==> config.mk <==
export PLATFORM = asap7
export DESIGN_NAME = result_tx_sequencer
export DESIGN_NICKNAME = d
export VERILOG_FILES = /design/src/rtl/result_tx_sequencer.sv
export SDC_FILE = /design/constraint.sdc
export NUM_CORES = 1
export LEC_CHECK = 0
export ABC_AREA = 1
export BUFFER_PORTS_ARGS = -buffer_cell BUFx4_ASAP7_75t_R
export CAP_MARGIN = 15
export CORE_AREA = 1 1 19.4 19.6
export CORNER = TC
export CTS_BUF_LIST = BUFx8_ASAP7_75t_R
export DETAILED_ROUTE_END_ITERATION = 10
export DIE_AREA = 0 0 20.4 20.6
export GPL_ROUTABILITY_DRIVEN = 0
export PLACE_DENSITY = 0.66
export SKIP_LAST_GASP = 1
export SYNTH_ARGS = -nofsm -noshare
export SYNTH_HDL_FRONTEND = slang
export SYNTH_SLANG_ARGS = --single-unit
==> constraint.sdc <==
# times in ps, capacitances in fF
create_clock -name clk -period 541 [get_ports clk]
set_input_delay 0 -clock clk [delete_from_list [all_inputs] [get_ports clk]]
set_output_delay 0 -clock clk [all_outputs]
set_load 1 [all_outputs]
==> src/rtl/result_tx_sequencer.sv <==
// result_tx_sequencer: snapshots the result bus and streams it to
// uart_tx as header, MSB-first data bytes and an 8-bit checksum.
module result_tx_sequencer #(
    parameter int         N_ELEM      = 9,
    parameter int         ELEM_W      = 16,
    parameter bit         HDR_EN      = 1'b1,
    parameter logic [7:0] HDR_BYTE    = 8'hA5,
    parameter bit         CSUM_EN     = 1'b1,
    parameter int         ACK_TIMEOUT = 16
) (
    input  logic                                 clk,
    input  logic                                 rst,
    input  logic                                 start,
    input  logic [N_ELEM*ELEM_W-1:0]             result,
    input  logic                                 abort,
    input  logic                                 tx_busy,
    output logic [7:0]                           tx_data,
    output logic                                 tx_start,
    output logic                                 busy,
    output logic                                 done,
    output logic                                 err,
    output logic [$clog2(N_ELEM*ELEM_W/8+3)-1:0] byte_cnt
);

    localparam int BPE    = ELEM_W / 8;
    localparam int NDATA  = N_ELEM * BPE;
    localparam int HDR_N  = HDR_EN ? 1 : 0;
    localparam int CSUM_N = CSUM_EN ? 1 : 0;
    localparam int NBYTES = NDATA + HDR_N + CSUM_N;
    localparam int CW     = $clog2(NDATA + 3);
    localparam int AW     = $clog2(ACK_TIMEOUT + 1);

    typedef enum logic [2:0] {
        IDLE,
        ISSUE,
        WAIT_ACK,
        WAIT_DONE,
        NEXT
    } state_t;

    state_t                   state;
    logic [N_ELEM*ELEM_W-1:0] snap;
    logic [7:0]               csum;
    logic [AW-1:0]            ack_cnt;
    logic [7:0]               snap_b [NDATA];
    logic [CW-1:0]            dix;
    logic                     is_hdr;
    logic                     is_data;
    logic [7:0]               cur_byte;
    logic [7:0]               first_byte;

    // Byte view of the snapshot in transmit order (element MSB first)
    for (genvar e = 0; e < N_ELEM; e++) begin : g_elem
        for (genvar b = 0; b < BPE; b++) begin : g_byte
            assign snap_b[e*BPE+b] = snap[e*ELEM_W + (BPE-1-b)*8 +: 8];
        end
    end

    assign dix        = byte_cnt - CW'(HDR_N);
    assign is_hdr     = HDR_EN && (byte_cnt == '0);
    assign is_data    = !is_hdr && (dix < CW'(NDATA));
    assign first_byte = HDR_EN ? HDR_BYTE : result[ELEM_W-1 -: 8];

    // Byte selected by the count of bytes already completed
    always_comb begin
        cur_byte = csum;
        if (is_hdr) begin
            cur_byte = HDR_BYTE;
        end else if (is_data) begin
            cur_byte = snap_b[dix];
        end
    end

    // Frame sequencer with uart_tx start/busy handshake
    always_ff @(posedge clk or posedge rst) begin
        if (rst) begin
            state    <= IDLE;
            snap     <= '0;
            csum     <= '0;
            ack_cnt  <= '0;
            tx_data  <= '0;
            tx_start <= 1'b0;
            busy     <= 1'b0;
            done     <= 1'b0;
            err      <= 1'b0;
            byte_cnt <= '0;
        end else begin
            tx_start <= 1'b0;
            done     <= 1'b0;
            if (state != IDLE && abort) begin
                state <= IDLE;
                busy  <= 1'b0;
            end else begin
                unique case (state)
                    IDLE: begin
                        if (start && !abort) begin
                            snap     <= result;
                            csum     <= '0;
                            byte_cnt <= '0;
                            err      <= 1'b0;
                            busy     <= 1'b1;
                            tx_data  <= first_byte;
                            state    <= ISSUE;
                        end
                    end
                    ISSUE: begin
                        tx_data <= cur_byte;
                        if (!tx_busy) begin
                            tx_start <= 1'b1;
                            ack_cnt  <= '0;
                            state    <= WAIT_ACK;
                        end
                    end
                    WAIT_ACK: begin
                        if (tx_busy) begin
                            state <= WAIT_DONE;
                        end else if (ack_cnt == AW'(ACK_TIMEOUT - 1)) begin
                            err   <= 1'b1;
                            busy  <= 1'b0;
                            state <= IDLE;
                        end else begin
                            ack_cnt <= ack_cnt + 1'b1;
                        end
                    end
                    WAIT_DONE: begin
                        if (!tx_busy) begin
                            byte_cnt <= byte_cnt + 1'b1;
                            if (is_data) begin
                                csum <= csum + tx_data;
                            end
                            state <= NEXT;
                        end
                    end
                    NEXT: begin
                        if (byte_cnt == CW'(NBYTES)) begin
                            done  <= 1'b1;
                            busy  <= 1'b0;
                            state <= IDLE;
                        end else begin
                            tx_data <= cur_byte;
                            state   <= ISSUE;
                        end
                    end
                    default: state <= IDLE;
                endcase
            end
        end
    end

endmodule

==> flow_summary.yaml, run 1 <==
route:
  drcViolationCount: 0
  routed_wl_um: 3880
  via_per_inst: 6.43
  num_vias: 12344
  wire_per_inst_um: 2.02
  drtIter0Drc: 303
  firstDrtPassIters: 4
  ant_nets: 0
floorplanning:
  fp.dieH_um: 20.6
  dieArea_um2: 420
  die-width_um: 20.4
  rows: 68
  start_util_pct: 44.3
  core-area_um2: 337
  ios: 166
final_layout:
  post-route-util_pct: 61.5
  final_layout_size_suffix_gt1_share_pct: 38.5
  syn_to_final_growth_pct: 39.0
  instances_no_fill: 1921
  fin_nets: 1922
  n_antenna_cell: 0
setup_path:
  crit_fanout: 129
  crit_path_end_kind: "register"
  critical_path_arrival_ps: 466
  crit_type: "reg2reg"
  start_kind: "register"
  cp.required_ps: 600
min_path:
  hp-class: "in2async"
pwr:
  ir_worst_vdd_mv: 4.24
  p_per_area_nw_per_um2: 11500
  power.leakage_nw: 148
clock_network:
  cts_tree: "done"
  cts-root-buf: "BUFx8"
  clkTransAtPathRegs_ps: 18
  post-cts-setup-buffer-count: 0
  insertion_delay_ps: 67
  htreeDepth: 4
  cts_resized: 0
  cts_sinks: 177
  cts-buffers-inserted: 17
  clk_path_buf_depth: 2
yosys:
  avgSynthCellArea_um2: 0.140
  synth-seq-cells: 177
  yosys_warnings: 1
  seq_area_frac_synth_pct: 44.9
  syn-cell-area_um2: 149
  async_flop_share_pct: 100
  synth.distinct_cells: 33
  synth-main-ff-cell: "DFFASRHQNx1"
  syn_inst: 1067
sta:
  rsz0062_at_grt: "false"
  max_freq_ghz: 2.46
  clock_skew_ps: 5.69
  fin_hold_ws_ps: 1.63
  tns_ps: 0
  final_max_slew_viol_count: 16
  finalSetupViolations: 0
  setup_ws_ps: 134
  worst_slew_pin_slew_ps: 324
  max_slew_margin_pct: -1.37
  period_needed_ps: 407
  final_hold_viol_count: 0
  finalCritPeriodShare_pct: 75.2
run_status:
  status: "finished with violations"
  violations: "slew limit"
global_routing:
  grt_pass1_vias: 11251
  grt_overflow: 0
  grt_max_degree: 130
  grt_pass1_wl_um: 5890
  grt_usage_pct: 11.1
placement:
  dpl.hpwl_um: 2700
  port_buffers: 165
  place_ws_ps: 159
  dp.cells: 1492
job:
  drv_cap: 0
[report_power, final]
| part | switching (mW) | internal, mW | leakage [nW] |
|---|---|---|---|
| combinational | 0.716 | 0.605 | 113 |
| clock | 0.146 | 0.141 | 6.13 |
| sequential | 0.154 | 0.623 | 29.8 |
| total | 1.02 | 1.37 | 148 |
[state kept, by name, indices dropped and copies added (netlist names)]
name	count
byte_cnt	5
tx_data	8
csum	8
ack_cnt	5
err	1
done	1
busy	1
tx_start	1
snap	144
state	3
[Yosys cell counts (2+ instances only)]
cell | count | area, um^2
AND2x2 | 19 | 1.66
DFFASRHQNx1 | 177 | 67.1
INVx2 | 4 | 0.233
OR3x1 | 6 | 0.525
AOI22x1 | 9 | 1.31
XOR2x2 | 11 | 1.76
AOI21x1 | 45 | 5.25
AO22x1 | 7 | 0.919
BUFx2 | 45 | 3.28
NAND2x1 | 77 | 6.74
BUFx6f | 3 | 0.437
INVx1 | 95 | 4.16
BUFx3 | 15 | 1.31
NOR2x1 | 191 | 16.7
NOR3x1 | 5 | 0.802
NOR2x2 | 8 | 1.17
NAND3x1 | 8 | 1.28
OAI22x1 | 8 | 1.17
OA22x2 | 7 | 1.02
BUFx12f | 2 | 0.525
NAND2x2 | 5 | 0.729
OA21x2 | 15 | 1.53
AND3x1 | 50 | 4.37
MAJx2 | 2 | 0.262
AO21x1 | 164 | 14.3
XNOR2x2 | 5 | 0.802
OAI21x1 | 78 | 9.10
[final cells by class]
class / instances / area [um^2]
Clock buffer: 21 / 3.67
Multi-Input combinational cell: 725 / 72.2
Fill cell: 1721 / 130
Timing Repair Buffer: 575 / 47.2
Tap cell: 136 / 3.97
Inverter: 99 / 4.45
Clock inverter: 11 / 1.17
Tie cell: 177 / 7.74
Sequential cell: 177 / 67.1
[repair_timing]
action                     in CTS  in global routing
setup endpoints to repair       0                  0
hold buffers                  306                 91
hold endpoints to repair      227                 50
[routing by layer]
metal	GRT usage, %	share of wire, %	vias to the layer above	routed length [um]
M1	-	-	4716	-
M7	0	0	-	0
M2	26.3	37	6756	1420
M4	2.70	9.5	109	368
M6	0	0	0	0
M3	22.5	51	763	1960
M5	3.00	3.2	0	125
[worst max-delay path: stages (launching register included)]
cell and delay [ps]:
DFFASRHQNx1 88, INVx1 28, NOR2x1 18, AND2x2 35, BUFx10 39, NOR2x1 38, AO21x1 30, BUFx2 21
[worst paths after layout]
kind / startpoint / depth (start not counted) / end / slack, ps
max: state[1]$_DFFE_PP0P_ / 7 / snap[97]$_DFFE_PP0P_ / 134
min: rst / 5 / snap[35]$_DFFE_PP0P_ / 2
max reg2reg: state[1]$_DFFE_PP0P_ / 7 / snap[97]$_DFFE_PP0P_ / 134
min reg2reg: ack_cnt[4]$_DFFE_PP0P_ / 1 / ack_cnt[4]$_DFFE_PP0P_ / 58
max in group asynchronous: rst / 6 / snap[10]$_DFFE_PP0P_ / 376
min in group clk: tx_busy / 5 / state[1]$_DFFE_PP0P_ / 4
[placed cells by master, fill, tap and decap left out, drive strengths merged]
cell,n
BUF,596
NOR2,199
DFFASRHQN,177
TIEHI,177
AO21,164
INV,109
NAND2,82
OAI21,78
AND3,51
AOI21,45
AND2,20
OA21,15
XOR2,11
AOI22,9
NAND3,8
OAI22,8
AO22,7
OA22,7
OR3,6
NOR3,5
XNOR2,5
MAJ,2
OR2,1
OR4,1
FA,1
CKINVDC,1
[kinds of logic after synthesis]
| family | after synthesis | synth area share [%] |
|---|---|---|
| AOI/OAI and AO/OA | 333 | 23.2 |
| xor gates and xnor gates | 16 | 1.72 |
| adders and majority gates | 3 | 0.313 |
| buffers and inverters | 164 | 6.66 |
| DFF | 177 | 44.9 |
| other | 1 | 0.0293 |
| and+or+nand+nor | 373 | 23.1 |
[through the flow]
step / instance area (um^2) / total power [mW]
6_report: 207 / 2.39
5_1_grt: 207 / 2.47
4_1_cts: 201 / 2.37
3_5_place_dp: 174 / 1.94
3_3_place_gp: 174 / 1.93
2_1_floorplan: 157 / 1.77
(Power assumes the default switching activity.)
==> run 2: changes to the inputs <==
--- a/config.mk
+++ b/config.mk
@@ -14,7 +14,7 @@
 export DETAILED_ROUTE_END_ITERATION = 10
 export DIE_AREA = 0 0 20.4 20.6
 export GPL_ROUTABILITY_DRIVEN = 0
-export PLACE_DENSITY = 0.66
+export PLACE_DENSITY = 0.68
 export SKIP_LAST_GASP = 1
 export SYNTH_ARGS = -nofsm -noshare
 export SYNTH_HDL_FRONTEND = slang
==> constraint.sdc (replaced) <==
# times in ps, capacitances in fF
create_clock -name clk -period 350 [get_ports clk]
set_input_delay 0 -clock clk [delete_from_list [all_inputs] [get_ports clk]]
set_output_delay 0 -clock clk [all_outputs]
set_load 1 [all_outputs]
==> run 2 against run 1 <==
  * The run now ends clean
  * Fmax rose by 19%
  * Sequential share of layout area is 0.55 points lower
  * First-iteration DRC count grew 3.0%
  * Register-to-register slack lost 130 ps
  * Via count rose by 2.3%
  * Sequential power grew 53%
  * Flip-flop and latch count unchanged
  * Count of clock-buffer cells in the layout decreased by 3
  * Highest routed layer unchanged
==> flow_summary.yaml, run 2 (same netlist as run 1, synthesis figures left out) <==
run_status:
  status: "completed"
floorplanning:
  fp.dieH_um: 20.6
  core-area_um2: 337
  ios: 166
  die-width_um: 20.4
  dieArea_um2: 420
  rows: 68
  start_util_pct: 44.3
clock_network:
  cts_tree: "done"
  insertion_delay_ps: 68
  htreeDepth: 4
  cts-root-buf: "BUFx8"
  clk_path_buf_depth: 2
  cts_sinks: 177
  clkTransAtPathRegs_ps: 20
  cts-buffers-inserted: 17
global_routing:
  grt_max_degree: 73
  grt_usage_pct: 11.2
  grt_overflow: 0
  grt_pass1_vias: 11557
  grt_pass1_wl_um: 5970
setup_path:
  r2r-end: "snap[30]$_DFFE_PP0P_"
  crit_fanout: 72
  r2r_cells: 7
  start_kind: "register"
  startpoint: "state[2]$_DFFE_PP0P_"
  rrSetupSlack_ps: 8
  critical_path_arrival_ps: 390
  cp.required_ps: 397
  r2r_start: "state[2]$_DFFE_PP0P_"
  crit_path_end_kind: "register"
  worstSetupEndpoint: "snap[30]$_DFFE_PP0P_"
  crit_type: "reg2reg"
placement:
  port_buffers: 165
  dpl.hpwl_um: 2770
sta:
  finalCritPeriodShare_pct: 97.8
  finalSetupViolations: 0
  worst_slew_pin_slew_ps: 148
  period_needed_ps: 342
  tns_ps: 0
  rsz0062_at_grt: "false"
  final_hold_viol_count: 0
  final_max_slew_viol_count: 0
  max_freq_ghz: 2.92
  clock_skew_ps: 7.12
  max_slew_margin_pct: 53.9
final_layout:
  final_layout_size_suffix_gt1_share_pct: 39.4
  layout_common_cells: "396 x BUFx2, 190 x NOR2x1, 177 x DFFASRHQNx1, 177 x TIEHIx1, 165 x BUFx4"
  largest_register: "snap"
  largest_register_ffs: 144
  largestRegisters: "snap (144), csum (8), tx_data (8)"
  n_antenna_cell: 0
  syn_to_final_growth_pct: 41.4
  fin_nets: 1948
  layout_commonest_cell: "BUFx2"
route:
  via_per_inst: 6.49
  drcViolationCount: 0
  wire_per_inst_um: 2.05
  firstDrtPassIters: 4
  routed_wl_um: 3990
  num_vias: 12631
  drtIter0Drc: 312
  ant_nets: 0
pwr:
  finalPower_mw: 3.74
  p_per_area_nw_per_um2: 17700
  power.leakage_nw: 154
  ir_worst_vdd_mv: 6.91
min_path:
  hp-class: "in2reg"
  hold_depth: 5
job:
  drv_cap: 0
==> run 2: cell types whose count changed in the layout (fill, tap and decap cells not counted), sizes merged <==
cell	delta
CKINVDC	+3
BUF	+23
==> run 2: power by group <==
group / internal [mW] / switching (mW) / leakage [nW]
clock network: 0.201 / 0.251 / 6.19
logic: 0.965 / 1.14 / 119
registers: 0.961 / 0.229 / 29.8
total: 2.13 / 1.62 / 154
==> run 2: final cells by class <==
| type | count | area [um^2] |
|---|---|---|
| Multi-Input combinational cell | 725 | 72.3 |
| Inverter | 99 | 4.46 |
| Clock buffer | 18 | 3.15 |
| Tap cell | 136 | 3.97 |
| Timing Repair Buffer | 601 | 50.0 |
| Clock inverter | 14 | 2.35 |
| Tie cell | 177 | 7.74 |
| Sequential cell | 177 | 67.1 |
| Fill cell | 1663 | 126 |
==> run 2: repair_timing <==
action / in CTS / in global routing
endpoints found under the hold margin: 211 / 47
setup buffers: 0 / 8
resized for setup: 0 / 1
endpoints found under the setup margin: 0 / 78
hold buffers: 310 / 86
==> run 2: metrics by stage <==
step                util, %  std cells  setup slack (ps)  hold WS, ps  cell area [um^2]
global route           62.6       1947              1.45        0.295               211
global placement       52.2       1511              14.0         30.7               176
detailed placement     52.2       1511              8.09         31.9               176
finish                 62.6       1947              7.68         2.66               211
CTS                    60.5       1853              3.93        -29.2               204
floorplan                 -       1243              49.2         7.90               157
==> run 2: worst max-delay path, cell delays in order, from the launching register on <==
cell and delay, ps:
DFFASRHQNx1 76, NAND2x1 39, NOR2x2 26, AND2x2 40, BUFx10 38, NOR2x1 25
AO21x1 22, BUFx2 19
==> run 2: how the worst min path moves through the flow <==
stage / to / from
CTS: snap[5]$_DFFE_PP0P_ / result[5]
finish: state[1]$_DFFE_PP0P_ / tx_busy
global route: state[1]$_DFFE_PP0P_ / tx_busy
detailed placement: snap[43]$_DFFE_PP0P_ / rst
floorplan: snap[143]$_DFFE_PP0P_ / result[143]
global placement: snap[43]$_DFFE_PP0P_ / rst
==> run 2: per-layer routing <==
layer,up-vias,wire length [um],GRT usage [%]
M6,0,0,0
M5,0,130,2.74
M3,839,2060,23.1
M4,121,391,2.42
M1,4768,-,-
M7,-,0,0
M2,6903,1400,26.4
==> run 3: changes to the inputs <==
--- a/config.mk
+++ b/config.mk
@@ -14,8 +14,7 @@
 export DETAILED_ROUTE_END_ITERATION = 10
 export DIE_AREA = 0 0 20.4 20.6
 export GPL_ROUTABILITY_DRIVEN = 0
-export PLACE_DENSITY = 0.68
-export SKIP_LAST_GASP = 1
+export PLACE_DENSITY_LB_ADDON = 0.08
 export SYNTH_ARGS = -nofsm -noshare
 export SYNTH_HDL_FRONTEND = slang
 export SYNTH_SLANG_ARGS = --single-unit
==> constraint.sdc (replaced) <==
# times in ps, capacitances in fF
create_clock -name clk -period 350 [get_ports clk]
set_input_delay 52.5 -clock clk [delete_from_list [all_inputs] [get_ports clk]]
set_output_delay 52.5 -clock clk [all_outputs]
set_load 1 [all_outputs]
==> run 3 against run 2 <==
  * Cell count down 21%
  * Hold slack better by 1.8 ps
  * Die area unchanged
  * Clock power down 5.8%
  * Core utilization down 9.0 points
  * Non-clock buffer count down 400
  * Sequential power about the same
  * Clock skew up 0.72 ps
  * Combinational power down 12%
  * Design area down 14%
==> flow_summary.yaml, run 3 (same netlist as run 1, synthesis figures left out) <==
pwr:
  pwr-share-seq_pct: 34.5
  swShare_pct: 44.3
  p_per_area_nw_per_um2: 19100
  power.leakage_nw: 124
  intPower_mw: 1.93
  switchingPower_mw: 1.53
  power.share.clock_pct: 12.3
  ir_worst_vdd_mv: 5.50
  combPwrFrac_pct: 53.2
final_layout:
  seq_area_um2: 67.1
  n_antenna_cell: 0
  largest_register_ffs: 144
  largestRegisters: "snap (144), csum (8), tx_data (8)"
  fin_nets: 1548
  finalInstanceArea_um2: 181
  instances_no_fill: 1547
  layout_commonest_cell: "NOR2x1"
  largest_register: "snap"
  syn_to_final_growth_pct: 21.0
  layout_common_cells: "191 x NOR2x1, 177 x DFFASRHQNx1, 177 x TIEHIx1"
  fillers: 1843
  multi_input_area_um2: 72.2
  final_layout_size_suffix_gt1_share_pct: 22.3
sta:
  tns_ps: 0
  finalCritPeriodShare_pct: 97.0
  max_freq_ghz: 2.95
  finalSetupViolations: 0
  max_slew_margin_pct: 52.3
  clock_skew_ps: 7.83
  final_hold_viol_count: 0
  rsz0062_at_grt: "false"
  worst_slew_pin_slew_ps: 153
  period_needed_ps: 339
  final_max_slew_viol_count: 0
route:
  num_vias: 10586
  via_per_inst: 6.84
  drtIter0Drc: 241
  drcViolationCount: 0
  routed_wl_um: 3650
  firstDrtPassIters: 5
  wire_per_inst_um: 2.36
  ant_nets: 0
clock_network:
  cts_tree: "done"
  cts-root-buf: "BUFx8"
  cts-buffers-inserted: 17
  htreeDepth: 4
  clk_path_buf_depth: 2
  insertion_delay_ps: 70
  cts_sinks: 177
  clkTransAtPathRegs_ps: 19
global_routing:
  grt_max_degree: 55
  grt_usage_pct: 10.7
  grt_pass1_vias: 9716
  grt_pass1_wl_um: 5530
  grt_overflow: 0
job:
  drv_cap: 0
setup_path:
  crit_type: "reg2reg"
  r2r_start: "state[0]$_DFFE_PP0P_"
  slowest_stage: "DFFASRHQNx1"
  crit_family: "simple AND/OR/NAND/NOR gates"
  r2r-end: "snap[9]$_DFFE_PP0P_"
  start_kind: "register"
  crit_fanout: 54
  crit_path_frequent_cell: "NOR2x1"
  crit_path_end_kind: "register"
  cp_num_buf_inv: 1
  cp_slowest_stage_delay_ps: 82
  critical_path_arrival_ps: 388
  rrSetupSlack_ps: 11
  cp.required_ps: 398
  r2r_cells: 6
  path_cells: "NAND2x1 -> NOR2x1 -> AND2x2 -> BUFx10 -> NOR2x1 -> AO21x1"
min_path:
  hp-class: "in2async"
placement:
  dpl.hpwl_um: 2820
  dpl_cell_area_um2: 176
  port_buffers: 165
  dp.cells: 1513
floorplanning:
  ios: 166
  fp.dieH_um: 20.6
  core-area_um2: 337
  start_util_pct: 44.3
  dieArea_um2: 420
  die-width_um: 20.4
  rows: 68
run_status:
  status: "completed"
==> run 3: cell types whose count changed in the layout (fill, tap and decap cells not counted), moves of 2 or more <==
cell,delta
BUFx2,-396
BUFx6f,-4
INVx3,+4
INVx4,+2
INVx6,-2
==> run 3: metrics by stage <==
| stage | worst slack (ps) | hold slack, ps | utilization, % | power [mW] |
|---|---|---|---|---|
| after global placement | 15.3 | 58.5 | 52.1 | 3.02 |
| after detailed placement | 7.71 | 58.6 | 52.1 | 3.03 |
| final | 10.6 | 4.49 | 53.6 | 3.46 |
| after CTS | 6.50 | 2.70 | 53.5 | 3.45 |
| after global routing | 4.04 | 1.50 | 53.6 | 3.59 |
| after floorplan | 49.2 | 56.4 | - | 2.74 |
==> run 3: cell type report <==
type,instances,share of cell area [%]
Tie cell,177,4.29
Inverter,99,2.48
Timing Repair Buffer,201,11.3
Sequential cell,177,37.1
Clock inverter,15,0.976
Clock buffer,17,1.65
Tap cell,136,2.19
Multi-Input combinational cell,725,40.0
==> run 3: power groups by stage <==
stage / Clock (mW) / Sequential (mW) / Combinational [mW]
6_report: 0.426 / 1.19 / 1.84
3_3_place_gp: 0 / 1.21 / 1.81
2_1_floorplan: 0 / 1.16 / 1.57
4_1_cts: 0.430 / 1.19 / 1.83
5_1_grt: 0.448 / 1.21 / 1.93
3_5_place_dp: 0 / 1.21 / 1.82
==> run 3: how the worst max path moves through the flow <==
stage | slack, ps | end | start | cells after the start
3_3_place_gp | 15 | tx_data[6]$_DFFE_PP0P_ | byte_cnt[1]$_DFFE_PP0P_ | 9
6_report | 11 | snap[9]$_DFFE_PP0P_ | state[0]$_DFFE_PP0P_ | 6
5_1_grt | 4 | snap[18]$_DFFE_PP0P_ | state[0]$_DFFE_PP0P_ | 6
3_5_place_dp | 8 | tx_data[6]$_DFFE_PP0P_ | byte_cnt[1]$_DFFE_PP0P_ | 9
4_1_cts | 7 | tx_data[6]$_DFFE_PP0P_ | byte_cnt[1]$_DFFE_PP0P_ | 9
2_1_floorplan | 49 | byte_cnt[2]$_DFFE_PP0P_ | state[0]$_DFFE_PP0P_ | 8
==> run 3: repair_timing <==
item	4_1_cts	5_1_grt
gates resized for setup	1	0
setup buffers	0	2
setup endpoints to repair	1	5
hold buffers	0	0
==> run 3: metal layers <==
layer / global-route usage, % / routed length [um] / vias to the layer above / part of all wire [%]
M7: 0 / 0 / - / 0
M6: 0 / 0 / 0 / 0
M5: 3.03 / 123 / 0 / 3.4
M4: 2.80 / 288 / 113 / 7.9
M3: 20.8 / 1800 / 570 / 49
M2: 26.0 / 1440 / 5935 / 39
M1: - / - / 3968 / -
